**src/rtl/fetch_pkg.sv**
```systemverilog
// Shared types and constants for the instruction fetch stage.
// Holds the FSM encoding, the default halt opcode and the address width helper.
package fetch_pkg;

    typedef enum logic [1:0] {
        IDLE   = 2'd0,
        RUN    = 2'd1,
        DRAIN  = 2'd2,
        HALTED = 2'd3
    } fetch_state_t;

    localparam logic [8:0] DEFAULT_HALT_INSTR = 9'b111000000;

    function automatic int addr_width(input int rom_size);
        return $clog2(rom_size) + 1;
    endfunction

endpackage

```
**src/rtl/fetch_pc_reg.sv**
```systemverilog
// Program counter: modulo-ROM_SIZE increment, masked redirect load, start/reset load.
// Updates on the clock edge; priority is reset > redirect > start > increment.
module fetch_pc_reg
    import fetch_pkg::*;
#(
    parameter int ROM_SIZE   = 512,
    parameter int START_ADDR = 0,
    localparam int AW = addr_width(ROM_SIZE),
    localparam int PW = AW - 1
) (
    input  logic          clk,
    input  logic          reset,
    input  logic          load_start,
    input  logic          redirect,
    input  logic [PW-1:0] redirect_pc,
    input  logic          incr,
    output logic [PW-1:0] pc
);

    localparam logic [PW-1:0] START_PC = PW'(START_ADDR);
    localparam logic [PW-1:0] LAST_PC  = PW'(ROM_SIZE - 1);

    always_ff @(posedge clk) begin
        if (reset) begin
            pc <= START_PC;
        end else if (redirect) begin
            pc <= redirect_pc;
        end else if (load_start) begin
            pc <= START_PC;
        end else if (incr) begin
            pc <= (pc == LAST_PC) ? '0 : pc + 1'b1;
        end
    end

endmodule

```
**src/rtl/instr_fetch.sv**
```systemverilog
// Fetch stage: drives the ROM address, captures words into a one-entry output slot.
// One instruction per cycle; slot and pc hold while out_valid && !out_ready.
module instr_fetch
    import fetch_pkg::*;
#(
    parameter int                     ROM_SIZE    = 512,
    parameter int                     INSTR_WIDTH = 9,
    parameter logic [INSTR_WIDTH-1:0] HALT_INSTR  = INSTR_WIDTH'(DEFAULT_HALT_INSTR),
    parameter int                     START_ADDR  = 0,
    localparam int AW = addr_width(ROM_SIZE)
) (
    input  logic                   clk,
    input  logic                   reset,
    input  logic                   start,
    output logic [AW-1:0]          instr_addr,
    input  logic [INSTR_WIDTH-1:0] instr_in,
    output logic [INSTR_WIDTH-1:0] out_instr,
    output logic [AW-1:0]          out_pc,
    output logic                   out_valid,
    input  logic                   out_ready,
    input  logic                   redirect,
    input  logic [AW-1:0]          redirect_addr,
    output logic                   halted,
    output logic [15:0]            fetch_count
);

    localparam int PW = AW - 1;

    fetch_state_t  state, state_nxt;
    logic [PW-1:0] pc;
    logic          redir_act, load, pc_incr, pc_start, halt_accept, is_halt;
    logic          unused_redirect_msb;

    assign unused_redirect_msb = redirect_addr[AW-1];
    assign instr_addr          = {1'b0, pc};
    assign is_halt             = (instr_in == HALT_INSTR);

    fetch_pc_reg #(
        .ROM_SIZE   (ROM_SIZE),
        .START_ADDR (START_ADDR)
    ) u_pc (
        .clk         (clk),
        .reset       (reset),
        .load_start  (pc_start),
        .redirect    (redir_act),
        .redirect_pc (redirect_addr[PW-1:0]),
        .incr        (pc_incr),
        .pc          (pc)
    );

    always_ff @(posedge clk) begin
        if (reset) begin
            state <= IDLE;
        end else begin
            state <= state_nxt;
        end
    end

    always_comb begin
        state_nxt = state;
        case (state)
            IDLE:    if (start) state_nxt = RUN;
            RUN:     if (redir_act) state_nxt = RUN;
                     else if (load && is_halt) state_nxt = DRAIN;
            DRAIN:   if (redir_act) state_nxt = RUN;
                     else if (halt_accept) state_nxt = HALTED;
            HALTED:  if (start) state_nxt = RUN;
            default: state_nxt = IDLE;
        endcase
    end

    // A redirect flushes the slot and suppresses that cycle's load, even with a halt word on instr_in.
    always_comb begin
        redir_act   = redirect && (state == RUN || state == DRAIN);
        load        = (state == RUN) && !redir_act && (!out_valid || out_ready);
        pc_incr     = load && !is_halt;
        pc_start    = start && (state == IDLE || state == HALTED);
        halt_accept = (state == DRAIN) && !redir_act && out_valid && out_ready;
    end

    always_ff @(posedge clk) begin
        if (reset) begin
            out_valid   <= 1'b0;
            out_instr   <= '0;
            out_pc      <= '0;
            halted      <= 1'b0;
            fetch_count <= '0;
        end else begin
            if (redir_act) begin
                out_valid <= 1'b0;
            end else if (load) begin
                out_valid <= 1'b1;
                out_instr <= instr_in;
                out_pc    <= {1'b0, pc};
                if (fetch_count != 16'hFFFF) begin
                    fetch_count <= fetch_count + 16'd1;
                end
            end else if (out_valid && out_ready) begin
                out_valid <= 1'b0;
            end

            if (pc_start) begin
                halted      <= 1'b0;
                fetch_count <= '0;
            end else if (halt_accept) begin
                halted <= 1'b1;
            end
        end
    end

endmodule

```
**config.mk**
```make
export PLATFORM = ihp-sg13g2
export DESIGN_NAME = instr_fetch
export DESIGN_NICKNAME = d
export VERILOG_FILES = /design/src/rtl/fetch_pkg.sv /design/src/rtl/fetch_pc_reg.sv /design/src/rtl/instr_fetch.sv
export SDC_FILE = /design/constraint.sdc
export NUM_CORES = 1
export LEC_CHECK = 0
export ABC_AREA = 0
export BUFFER_PORTS_ARGS = -buffer_cell sg13g2_buf_4
export CELL_PAD_IN_SITES_DETAIL_PLACEMENT = 1
export CELL_PAD_IN_SITES_GLOBAL_PLACEMENT = 1
export CORE_ASPECT_RATIO = 1.75
export CORE_UTILIZATION = 45
export DETAILED_ROUTE_END_ITERATION = 10
export PLACE_DENSITY_LB_ADDON = 0.1
export SETUP_SLACK_MARGIN = 0.5
export SLEW_MARGIN = 20
export SYNTH_ARGS = -nofsm -noshare
export SYNTH_HDL_FRONTEND = slang
export SYNTH_SLANG_ARGS = --single-unit
```
**constraint.sdc**
```tcl
create_clock -name clk -period 3.45 [get_ports clk]
set_input_delay 0 -clock clk [delete_from_list [all_inputs] [get_ports clk]]
set_output_delay 0 -clock clk [all_outputs]
set_load 0.005 [all_outputs]
```
=== Word level (Yosys, flattened, before mapping) ===
Cells that the tools add are included.
Widths: inputs -> output; s select.

* $add $sub $neg: 2
* Equality and inequality tests: 9
* Mux-type cells: 12
* Bitwise gates (word level): 1
* Reduce and logical (&&, ||, !) cells: 25

{| class="wikitable"
|+ Operators with widths
! operator !! number
|-
| $mux 9 || 4
|-
| $eq 9x9->1 const B || 2
|-
| $add 16x1->16 const B || 1
|-
| $ne 16x16->1 const B || 1
|-
| $logic_and 1x1->1 || 10
|-
| $mux 2 || 5
|-
| $add 9x1->9 const B || 1
|-
| $ne 3x3->1 const B || 2
|-
| $pmux 2 s3 || 1
|-
| $reduce_and 3->1 || 2
|-
| $reduce_or 2->1 || 3
|-
| $eq 2x2->1 const B || 2
|-
| $logic_not 1->1 || 3
|-
| $logic_or 1x1->1 || 3
|-
| $reduce_bool 3->1 || 1
|-
| $eq 2x1->1 const B || 1
|-
| $logic_not 2->1 || 1
|-
| $mux 1 || 2
|-
| $ne 2x1->1 const B || 1
|-
| $reduce_and 2->1 || 1
|-
| $reduce_bool 2->1 || 1
|-
| $not 1->1 || 1
|}

* Register bits: 47
* Bits of input ports: 24
* Output and inout port bits: 47
* Word-level logic and storage cells: 56

=== Depth between registers and ports, before layout ===
Gate-level depths: netlist (run 1).

* Word-level depth: 10
* Mapped depth: 6
* Mapped depth without buffers: 5

=== By module ===
Synthesis (run 1) repeated with hierarchy kept, for this count alone.

* Cells, all modules: 314
* Area, all modules: 4,918.7 um^2

{| class="wikitable"
|+ Modules (own cells, without submodules)
! module !! instances !! cells an instance !! area an instance (um^2) !! seq. area each (um^2)
|-
| instr_fetch || 1 || 233 || 3,737.7 || 1,861.6
|-
| fetch_pc_reg || 1 || 81 || 1,181.1 || 440.9
|}

=== Worst setup path before layout (run 1) ===
No wires, ideal clock.

* Path kind: register to register
* Start: register state[1]
* End: register fetch_count[14]
* Arrival time: 1.063 ns
* Required time: 3.327 ns
* Path slack: 2.264 ns
* Stages on the path, launching flop included: 7
* Clock period less this slack: 1.186 ns
* Cell sequence: dfrbpq_1 > nand2b_2 > or4_1 > buf_4 > nor4_2 > and4_1 > nor3_1

* Longest elaborated chain between the ends: 7
* Elaborated cells between the ends (all ways): 14
* Classes of those cells: 3 x eq/ne; 1 x bitwise; 10 x reduce/logical

{| class="wikitable"
|+ Ends and longest elaborated chain
! element !! line !! source
|-
| from (decl) || instr_fetch.sv:29 || <nowiki>fetch_state_t state, state_nxt;</nowiki>
|-
| from (signal assigned) || instr_fetch.sv:55 || <nowiki>state <= state_nxt;</nowiki>
|-
| $eq 2x1->1 or $eq 2x2->1 (tied branches) || instr_fetch.sv:74, instr_fetch.sv:75 ||
|-
| $logic_or 1x1->1 || instr_fetch.sv:74 || <nowiki>redir_act = redirect && (state == RUN || state == DRAIN);</nowiki>
|-
| $logic_and 1x1->1 || instr_fetch.sv:74 ||
|-
| $logic_not 1->1 || instr_fetch.sv:75 || <nowiki>load = (state == RUN) && !redir_act && (!out_valid || out_ready);</nowiki>
|-
| $logic_and 1x1->1 (2 in a row) || instr_fetch.sv:75 ||
|-
| $reduce_and 3->1 (no line) || n/a ||
|-
| to (signal assigned) || instr_fetch.sv:96 || <nowiki>fetch_count <= fetch_count + 16'd1;</nowiki>
|-
| to (decl) || instr_fetch.sv:24 || <nowiki>output logic [15:0] fetch_count</nowiki>
|}

Several ways; a longest one is shown, not always the timed one.
A chain may end at the register's enable or synchronous reset.

=== Worst setup path after layout (run 1) ===
* Start: register state[1]
* End: register u_pc.pc[2]

* Longest elaborated chain between the ends: 8
* Elaborated cells between the ends (all ways): 15
* Classes of those cells: 3 x eq/ne; 2 x mux; 10 x reduce/logical

{| class="wikitable"
|+ Ends and longest elaborated chain
! element !! line !! source
|-
| $eq 2x1->1 or $eq 2x2->1 (tied branches) || instr_fetch.sv:74, instr_fetch.sv:75 ||
|-
| $logic_or 1x1->1 || instr_fetch.sv:74 ||
|-
| $logic_and 1x1->1 || instr_fetch.sv:74 ||
|-
| $logic_not 1->1 || instr_fetch.sv:75 ||
|-
| $logic_and 1x1->1 (2 in a row) || instr_fetch.sv:75 ||
|-
| $logic_and 1x1->1 || instr_fetch.sv:76 || <nowiki>pc_incr = load && !is_halt;</nowiki>
|-
| $reduce_bool 3->1 (no line) || n/a ||
|-
| to (signal assigned) || fetch_pc_reg.sv:27 || <nowiki>pc <= redirect_pc;</nowiki>
|-
| to (signal assigned) || fetch_pc_reg.sv:31 || <nowiki>pc <= (pc == LAST_PC) ? '0 : pc + 1'b1;</nowiki>
|-
| to (decl) || fetch_pc_reg.sv:17 || <nowiki>output logic [PW-1:0] pc</nowiki>
|}

Several ways; a longest one is shown, not always the timed one.

==> impl_metrics.csv, run 1 <==
group,metric,value,unit
logic_synthesis,synthTopCellsByArea,"dfrbpq_1, a21oi_1, nand2_1",
sta,rsz0062_at_grt,"no",
power_and_ir_drop,power_density,172,nW/um2
placed_design,dp_hpwl,8060,um
cts,clock_sinks,47,
power_and_ir_drop,p_leak,204,nW
die,nWellTaps,0,
setup_path,reg2reg_to,"u_pc.pc[2]",
setup_path,r2r-start,"state[1]",
die,rows,34,
sta,period_minus_slack,1.61,ns
sta,slew_violations,0,
setup_path,cp.arrival,1.70,ns
cts,cts_buffers,9,
global_routing,grt_pass1_vias,2375,
hold_path,hp-start,"reset",
cts,cts_max_level,3,
layout,multi_input_area,1900,um2
die,ioPinCount,71,
layout,diodes,0,
cts,root_buffer,"buf_4",
logic_synthesis,syn_inst,273,
logic_synthesis,avgSynthCellArea,16.2,um2
cts,cts_buffer_depth,2,
cts,path_clk_slew,0.05,ns
cts,postCtsHoldBufs,19,
logic_synthesis,synth_area,4410,um2
sta,setup_viol,0,
die,fp.coreArea,9560,um2
sta,tns,0,ns
run_status,status,"complete, no violations",
global_routing,antenna_found_initial,0,
detailed_routing,routed_wl,10600,um
global_routing,grt.overflow.total,0,
die,fp.dieW,110,um
global_routing,grt_pass1_wl,16800,um
layout,seqCellArea,2300,um2
die,dieHeight,166,um
cts,clk_latency,0.23,ns
layout,stdcell_count,416,
detailed_routing,vias_per_cell,5.53,
setup_path,crit_required,3.53,ns
placed_design,dp_cells,387,
sta,drv_fanout,0,
placed_design,gp_congestion,0.493,
logic_synthesis,synth_flop_cell,"dfrbpq_1",
layout,final_area,6160,um2
layout,area_growth,39.7,%
layout,n_fill_cell,659,
layout,drive_gt1_frac,0.195,
layout,fin_nets,441,
sta,maxSlewHeadroom,0.819,
logic_synthesis,synth_cell_type_count,30,
placed_design,io_buffers,67,
cts,cts-resized-gates,0,
detailed_routing,first_iter_violations,111,
global_routing,grt.total_usage,0.0854,
setup_path,rrSetupSlack,1.84,ns
setup_path,crit_fanout,8,
logic_synthesis,yosysSeqAreaShare,0.522,
sta,skew,0.00643,ns
detailed_routing,drt_first_pass_iters,4,
hold_path,min_path_type,"input pin to flip-flop",
detailed_routing,antenna_left,0,
logic_synthesis,synth_top_area_frac,0.522,
die,initial_core_util,0.461,
setup_path,startpoint,"state[1]",
logic_synthesis,synth-seq-cells,47,
setup_path,crit_type,"flip-flop to flip-flop",
detailed_routing,num_vias,2302,
logic_synthesis,synth_area_leader_cell,"dfrbpq_1",
placed_design,placed_cell_area,5710,um2
sta,hold_viol_final,0,
setup_path,endpoint,"u_pc.pc[2]",
setup_path,end_kind,"flip-flop",
power_and_ir_drop,irDropWorstVdd,0.00154,V
sta,worst_slack,1.84,ns
detailed_routing,drc,0,
setup_path,reg2reg_depth,7,
job,maxCapViolCount,0,
sta,fmax,620,MHz
setup_path,cp-start-kind,"flip-flop",
placed_design,place_ws,1.95,ns
cts,cts_tree,"built",
sta,hold_ws,0.0454,ns
logic_synthesis,ys_warn_count,1,
die,die_area,18200,um2
global_routing,grt_max_degree,9,
sta,fin_crit_sh,0.468,
cts,postCtsSetupBuffers,0,
sta,tightest_slew,0.454,ns
detailed_routing,post_drt_wl_per_cell,25.5,um
## per-layer routing
| metal | vias to the layer above | part of all wire | routed length [um] | GRT usage |
|---|---|---|---|---|
| Metal1 | 1230 | - | - | - |
| Metal2 | 1026 | 0.64 | 6750 | 0.270 |
| Metal3 | 46 | 0.33 | 3450 | 0.0938 |
| Metal4 | 0 | 0.038 | 399 | 0.00130 |
| Metal5 | - | 0 | 0 | 0 |
## logic make-up after synthesis
kind of cell,synth area share
other,0.00329
buffers and inverters,0.0432
DFF,0.522
muxes,0.00823
and+or+nand+nor,0.259
AOI/OAI and AO/OA,0.135
xor gates and xnor gates,0.0296
## how the worst min path moves through the flow
stage	endpoint	depth (start not counted)
global placement	out_instr[5]	3
detailed placement	out_instr[3]	3
finish	fetch_count[12]	3
global route	fetch_count[12]	3
CTS	fetch_count[12]	3
floorplan	out_instr[0]	2
## cells in the mapped netlist, types with 3 or more instances
library cell / count
nor3_1: 18
buf_1: 15
xnor2_1: 9
nand3_1: 10
nand4_1: 10
a21oi_1: 33
dfrbpq_1: 47
nor2b_1: 7
o21ai_1: 4
and2_1: 5
inv_1: 9
nand2_1: 41
nor4_1: 5
nor2_1: 21
and4_1: 3
a22oi_1: 8
a21o_1: 10
## registers in the layout (all words and copies together), names as in the netlist
| register | flops |
|---|---|
| fetch_count | 16 |
| out_instr | 9 |
| out_pc | 9 |
| u_pc.pc | 9 |
| state | 2 |
| halted | 1 |
| out_valid | 1 |
## worst max-delay path, cell delays in order, from the launching register on
cell and delay [ns]:
dfrbpq_1 0.26, xnor2_1 0.19, nor2b_1 0.24, buf_1 0.20, buf_1 0.20, a21o_1 0.15
a21oi_1 0.08, nor3_1 0.15
## where the power goes
part           switching (mW)  total [mW]  internal [mW]
sequential            0.00682       0.754          0.747
combinational          0.0460      0.0924         0.0464
clock                   0.117       0.214         0.0968
## stage by stage
stage,power (mW),utilization
after floorplan,0.800,-
after CTS,1.07,0.644
after global routing,1.10,0.644
after global placement,0.838,0.597
final,1.06,0.644
after detailed placement,0.840,0.597
## final cells by class
class | count | area share
Clock buffer | 9 | 0.0212
Clock inverter | 1 | 0.000884
Inverter | 9 | 0.00796
Multi-Input combinational cell | 197 | 0.309
Sequential cell | 47 | 0.374
Tie cell | 49 | 0.0577
Timing Repair Buffer | 104 | 0.230
## cell usage in the layout, fill, tap and decap left out
cell type and count:
buf_4 76, dfrbpq_1 47, tiehi 47, nand2_1 41, a21oi_1 33, nor2_1 21, dlygate4sd3_1 19, nor3_1 18
buf_1 18, a21o_1 10, inv_1 10, nand4_1 10, nand3_1 10, xnor2_1 9, a22oi_1 8, nor2b_1 7
and2_1 5, nor4_1 5, o21ai_1 4, and4_1 3, mux2_1 2, nor3_2 2, and3_1 2, a221oi_1 2
tielo 2, nand2b_2 1, or4_1 1, or3_1 1, a21oi_2 1, nor4_2 1
Note: power is estimated with default switching activity, not from simulation.
==> inputs of run 2 (changes only) <==
--- a/config.mk
+++ b/config.mk
@@ -10,7 +10,7 @@
 export CELL_PAD_IN_SITES_DETAIL_PLACEMENT = 1
 export CELL_PAD_IN_SITES_GLOBAL_PLACEMENT = 1
 export CORE_ASPECT_RATIO = 1.75
-export CORE_UTILIZATION = 45
+export CORE_UTILIZATION = 37
 export DETAILED_ROUTE_END_ITERATION = 10
 export PLACE_DENSITY_LB_ADDON = 0.1
 export SETUP_SLACK_MARGIN = 0.5
==> constraint.sdc (replaced) <==
create_clock -name clk -period 1.4 [get_ports clk]
set_input_delay 0 -clock clk [delete_from_list [all_inputs] [get_ports clk]]
set_output_delay 0 -clock clk [all_outputs]
set_load 0.005 [all_outputs]
==> run 2 against run 1 <==
  * Worst setup slack worse by 1.6 ns
  * Clock skew is 0.0028 ns lower
  * Via count is 11% higher
  * Hold slack worse by 0.024 ns
  * Critical endpoint is now fetch_count[14]
==> impl_metrics.csv, run 2 (synthesis results as in run 1) <==
group,metric,value,unit
run_status,status,"complete, no violations",
setup_path,reg2reg_to,"fetch_count[14]",
sta,drv_fanout,0,
job,maxCapViolCount,0,
setup_path,startpoint,"fetch_count[3]",
layout,stdcell_count,459,
setup_path,r2r-start,"fetch_count[3]",
setup_path,crit_type,"flip-flop to flip-flop",
sta,fin_crit_sh,0.852,
cts,clock_sinks,47,
power_and_ir_drop,irDropWorstVdd,0.00539,V
setup_path,crit_path_max_incr_delay,0.20,ns
global_routing,grt_pass1_vias,2537,
sta,period_minus_slack,1.19,ns
sta,rsz0062_at_grt,"yes",
setup_path,endpoint,"fetch_count[14]",
setup_path,crit_required,1.46,ns
power_and_ir_drop,p_leak,270,nW
layout,area_growth,63.6,%
cts,clk_latency,0.18,ns
layout,top_register,"fetch_count",
die,initial_core_util,0.384,
sta,skew,0.00364,ns
sta,setup_viol,0,
cts,root_buffer,"buf_8",
sta,tns,0,ns
cts,cts_max_level,3,
global_routing,metal2_usage,0.247,
setup_path,cp-start-kind,"flip-flop",
global_routing,grt.total_usage,0.0787,
power_and_ir_drop,power_density,425,nW/um2
setup_path,path_cells,"nand4_1 -> or4_1 -> buf_2 -> nor4_2 -> buf_2 -> and4_1 -> nor3_2",
global_routing,grt_pass1_wl,17900,um
detailed_routing,drc,0,
setup_path,end_kind,"flip-flop",
detailed_routing,drt_first_pass_iters,4,
detailed_routing,routed_wl,12400,um
setup_path,cp_common_cell,"buf_2",
detailed_routing,first_iter_violations,167,
sta,fmax,839,MHz
global_routing,grt.overflow.total,0,
die,die_area,21100,um2
global_routing,grt_use_metal4,0,
layout,fin_nets,479,
hold_path,min_path_type,"input pin to flip-flop",
placed_design,io_buffers,67,
setup_path,cp.arrival,1.25,ns
die,fp.coreArea,11500,um2
die,fp.dieW,118,um
setup_path,crit_fanout,5,
setup_path,crit_path_top_delay_cell,"or4_1",
layout,n_fill_cell,771,
global_routing,antenna_found_initial,0,
global_routing,grt_max_degree,9,
die,nWellTaps,0,
global_routing,busiest_layer,"Metal2",
layout,layout_commonest_cell,"buf_4",
setup_path,reg2reg_depth,7,
hold_path,hp-start,"out_ready",
detailed_routing,post_drt_wl_per_cell,27.1,um
sta,slew_violations,0,
cts,cts_tree,"built",
setup_path,rrSetupSlack,0.21,ns
detailed_routing,vias_per_cell,5.55,
placed_design,gp_congestion,0.503,
sta,hold_viol_final,0,
layout,diodes,0,
sta,tightest_slew,0.251,ns
sta,maxSlewHeadroom,0.900,
layout,largest_reg_flops,16,
placed_design,dp_hpwl,8330,um
layout,final_cell_mix,"buf_4, tiehi, buf_1",
placed_design,dp_cells,397,
die,ioPinCount,71,
cts,cts_buffers,9,
layout,drive_gt1_frac,0.453,
detailed_routing,antenna_left,0,
cts,cts_buffer_depth,2,
die,rows,37,
die,dieHeight,179,um
setup_path,path_depth,7,
setup_path,crit_buf_inv,2,
detailed_routing,num_vias,2546,
setup_path,crit_family,"simple AND/OR/NAND/NOR gates",
global_routing,gr-usage-metal3,0.0904,
cts,path_clk_slew,0.03,ns
run 2: changes by cell type in the layout (fill, tap and decap cells not counted), sizes merged:
cell	delta
dlygate4sd3	-10
buf	+53
run 2: worst min path at each step:
stage | end | cells after the start | slack, ns
6_report | halted | 3 | 0.02
5_1_grt | halted | 3 | 0.01
4_1_cts | out_instr[6] | 3 | 0.0005
3_5_place_dp | out_instr[7] | 3 | 0.18
3_3_place_gp | out_instr[8] | 3 | 0.18
2_1_floorplan | out_instr[7] | 2 | 0.10
run 2: per-layer routing:
metal	wire [um]	up-vias	part of all wire
Metal5	0	-	0
Metal4	374	0	0.030
Metal3	3970	49	0.32
Metal2	8090	1178	0.65
Metal1	-	1319	-
run 2: final cells by class:
cell class / count / area [um2] / share of cell area
tie cells: 49 / 356 / 0.0493
flip-flops and latches: 47 / 2330 / 0.323
multi-input cells: 197 / 2290 / 0.318
clock buffers: 14 / 249 / 0.0345
inverters: 9 / 49.0 / 0.00679
repair buffers: 142 / 1930 / 0.268
clock inverters: 1 / 5.44 / 0.000755
run 2: repair_timing:
action / 4_1_cts / 5_1_grt
endpoints found under the hold margin: 7 / 4
resized for setup: 97 / 32
setup endpoints to repair: 44 / 46
hold buffers: 5 / 4
pin swaps: 46 / 24
setup buffers: 33 / 5
run 2: per-stage QoR:
step / hold slack (ns) / utilization / worst slack [ns] / instance area (um2) / total power, mW
3_3_place_gp: 0.176 / 0.509 / 0.0948 / 5840 / 2.08
2_1_floorplan: 0.103 / - / 0.240 / 4880 / 1.99
4_1_cts: 0.000510 / 0.600 / 0.185 / 6890 / 3.04
5_1_grt: 0.0104 / 0.628 / 0.124 / 7210 / 3.17
3_5_place_dp: 0.179 / 0.509 / 0.108 / 5840 / 2.09
6_report: 0.0218 / 0.628 / 0.208 / 7210 / 3.07
run 2: power by group:
part / switching [mW] / internal, mW
combinational: 0.151 / 0.172
sequential: 0.0152 / 1.85
clock: 0.363 / 0.515
run 2: tightest hold or removal path, stage by stage:
cell	delay [ns]
buf_4	0.06
nand4_1	0.05
a21oi_1	0.05
==> inputs of run 3 (changes only) <==
--- a/config.mk
+++ b/config.mk
@@ -10,6 +10,7 @@
 export CELL_PAD_IN_SITES_DETAIL_PLACEMENT = 1
 export CELL_PAD_IN_SITES_GLOBAL_PLACEMENT = 1
 export CORE_ASPECT_RATIO = 1.75
+export CORE_MARGIN = 18
 export CORE_UTILIZATION = 37
 export DETAILED_ROUTE_END_ITERATION = 10
 export PLACE_DENSITY_LB_ADDON = 0.1
==> run 3 against run 2 <==
  * Register-to-register slack lost 0.02 ns
  * Worst setup slack lost 0.017 ns
  * Utilization grew 1.0 points
  * Sequential cell count is the same
  * Critical endpoint is now fetch_count[6]
  * Fmax shrank 1.4%
  * Combinational power grew 6%
  * Sequential power is essentially flat
  * Final cell count grew 1.5%
  * Largest power group unchanged
  * Die area grew 1.4%
  * Final area grew 1.7%
  * Critical path type unchanged
  * Largest cell class unchanged
  * First-iteration DRC count shrank 7.2%
  * Critical path depth is the same
==> impl_metrics.csv, run 3 (synthesis results as in run 1) <==
group,metric,value,unit
run_status,status,"complete, no violations",
power_and_ir_drop,p_leak,270,nW
detailed_routing,first_iter_violations,155,
setup_path,crit_path_max_incr_delay,0.23,ns
die,dieHeight,180,um
layout,multi_input_area,2270,um2
global_routing,grt.total_usage,0.0783,
cts,cts_buffer_depth,2,
cts,clock_sinks,47,
layout,seqCellArea,2320,um2
sta,rsz0062_at_grt,"yes",
die,die_area,21400,um2
layout,final_cell_mix,"buf_4, tiehi, buf_1",
detailed_routing,routed_wl,12300,um
setup_path,cp.arrival,1.26,ns
setup_path,end_kind,"flip-flop",
layout,diodes,0,
sta,fmax,827,MHz
sta,hold_viol_final,0,
hold_path,min_path_type,"input pin to flip-flop",
global_routing,grt_pass1_vias,2581,
layout,fin_nets,486,
placed_design,gp_congestion,0.505,
sta,slew_violations,0,
die,fp.dieW,119,um
job,maxCapViolCount,0,
sta,skew,0.00550,ns
setup_path,crit_type,"flip-flop to flip-flop",
sta,fin_crit_sh,0.864,
cts,root_buffer,"buf_8",
layout,layout_commonest_cell,"buf_4",
power_and_ir_drop,power_density,420,nW/um2
setup_path,cp-start-kind,"flip-flop",
sta,maxSlewHeadroom,0.903,
global_routing,antenna_found_initial,0,
layout,area_growth,66.3,%
setup_path,crit_family,"simple AND/OR/NAND/NOR gates",
die,fp.coreArea,11500,um2
cts,path_clk_slew,0.03,ns
die,initial_core_util,0.384,
setup_path,path_cells,"nand4_1 -> or4_1 -> buf_4 -> buf_2 -> nor3_2 -> xnor2_1 -> nor2_1",
layout,largest_reg_flops,16,
layout,top_register,"fetch_count",
detailed_routing,wl_metal3,4000,um
detailed_routing,antenna_left,0,
global_routing,grt_max_degree,9,
cts,cts_buffers,9,
detailed_routing,wl_metal2,8020,um
detailed_routing,metal4_length,258,um
sta,tns,0,ns
die,ioPinCount,71,
setup_path,crit_path_top_delay_cell,"or4_1",
setup_path,crit_fanout,7,
global_routing,grt.overflow.total,0,
placed_design,dp_hpwl,8380,um
cts,cts_tree,"built",
detailed_routing,drc,0,
layout,stdcell_count,466,
sta,setup_viol,0,
sta,tightest_slew,0.242,ns
global_routing,grt_pass1_wl,18400,um
detailed_routing,post_drt_wl_per_cell,26.3,um
sta,drv_fanout,0,
setup_path,crit_required,1.45,ns
sta,period_minus_slack,1.21,ns
layout,drive_gt1_frac,0.423,
detailed_routing,vias_per_cell,5.46,
detailed_routing,num_vias,2545,
cts,clk_latency,0.18,ns
placed_design,io_buffers,67,
power_and_ir_drop,irDropWorstVdd,0.00999,V
layout,n_fill_cell,740,
placed_design,dp_cells,398,
setup_path,crit_buf_inv,2,
cts,cts_max_level,3,
die,rows,37,
detailed_routing,drt_first_pass_iters,4,
die,nWellTaps,0,
run 3: per-layer routing:
metal / GRT usage / up-vias / part of all wire
Metal5: 0 / - / 0
Metal4: 0.000646 / 0 / 0.021
Metal3: 0.0902 / 41 / 0.33
Metal2: 0.240 / 1177 / 0.65
Metal1: - / 1327 / -
run 3: worst paths after layout:
kind,from,to,slack (ns),depth (start not counted)
setup / recovery,fetch_count[0],fetch_count[6],0.19,7
hold / removal,redirect_addr[5],u_pc.pc[5],0.02,3
setup reg to reg,fetch_count[0],fetch_count[6],0.19,7
hold reg to reg,out_instr[0],out_instr[0],0.30,2
run 3: tightest hold or removal path: stages:
cell and delay (ns):
buf_4 0.06, nand2_1 0.03, a221oi_1 0.07
run 3: through the flow:
step                      power, mW  setup WS, ns   util  hold slack (ns)  instance area [um2]
after CTS                      3.06         0.168  0.612           0.0162                 7020
after global placement         2.08         0.113  0.511            0.172                 5860
after floorplan                1.99         0.240      -            0.103                 4880
final                          3.08         0.190  0.639           0.0250                 7330
after detailed placement       2.09         0.110  0.511            0.169                 5860
after global routing           3.18         0.109  0.639           0.0183                 7330
run 3: area by class of cell:
class	count	area share
clock buffers	14	0.0339
multi-input cells	197	0.310
tie cells	49	0.0485
repair buffers	149	0.284
inverters	9	0.00668
flip-flops and latches	47	0.316
clock inverters	1	0.000742
run 3: timing repair:
item | in CTS | in global routing
hold endpoints to repair | 11 | 0
pin swaps | 21 | 26
gates resized for setup | 82 | 36
hold buffers | 10 | 0
setup buffers | 30 | 13
setup endpoints to repair | 44 | 46
run 3: power breakdown:
group / internal, mW / switching (mW)
clock network: 0.515 / 0.357
registers: 1.85 / 0.0157
logic: 0.188 / 0.153
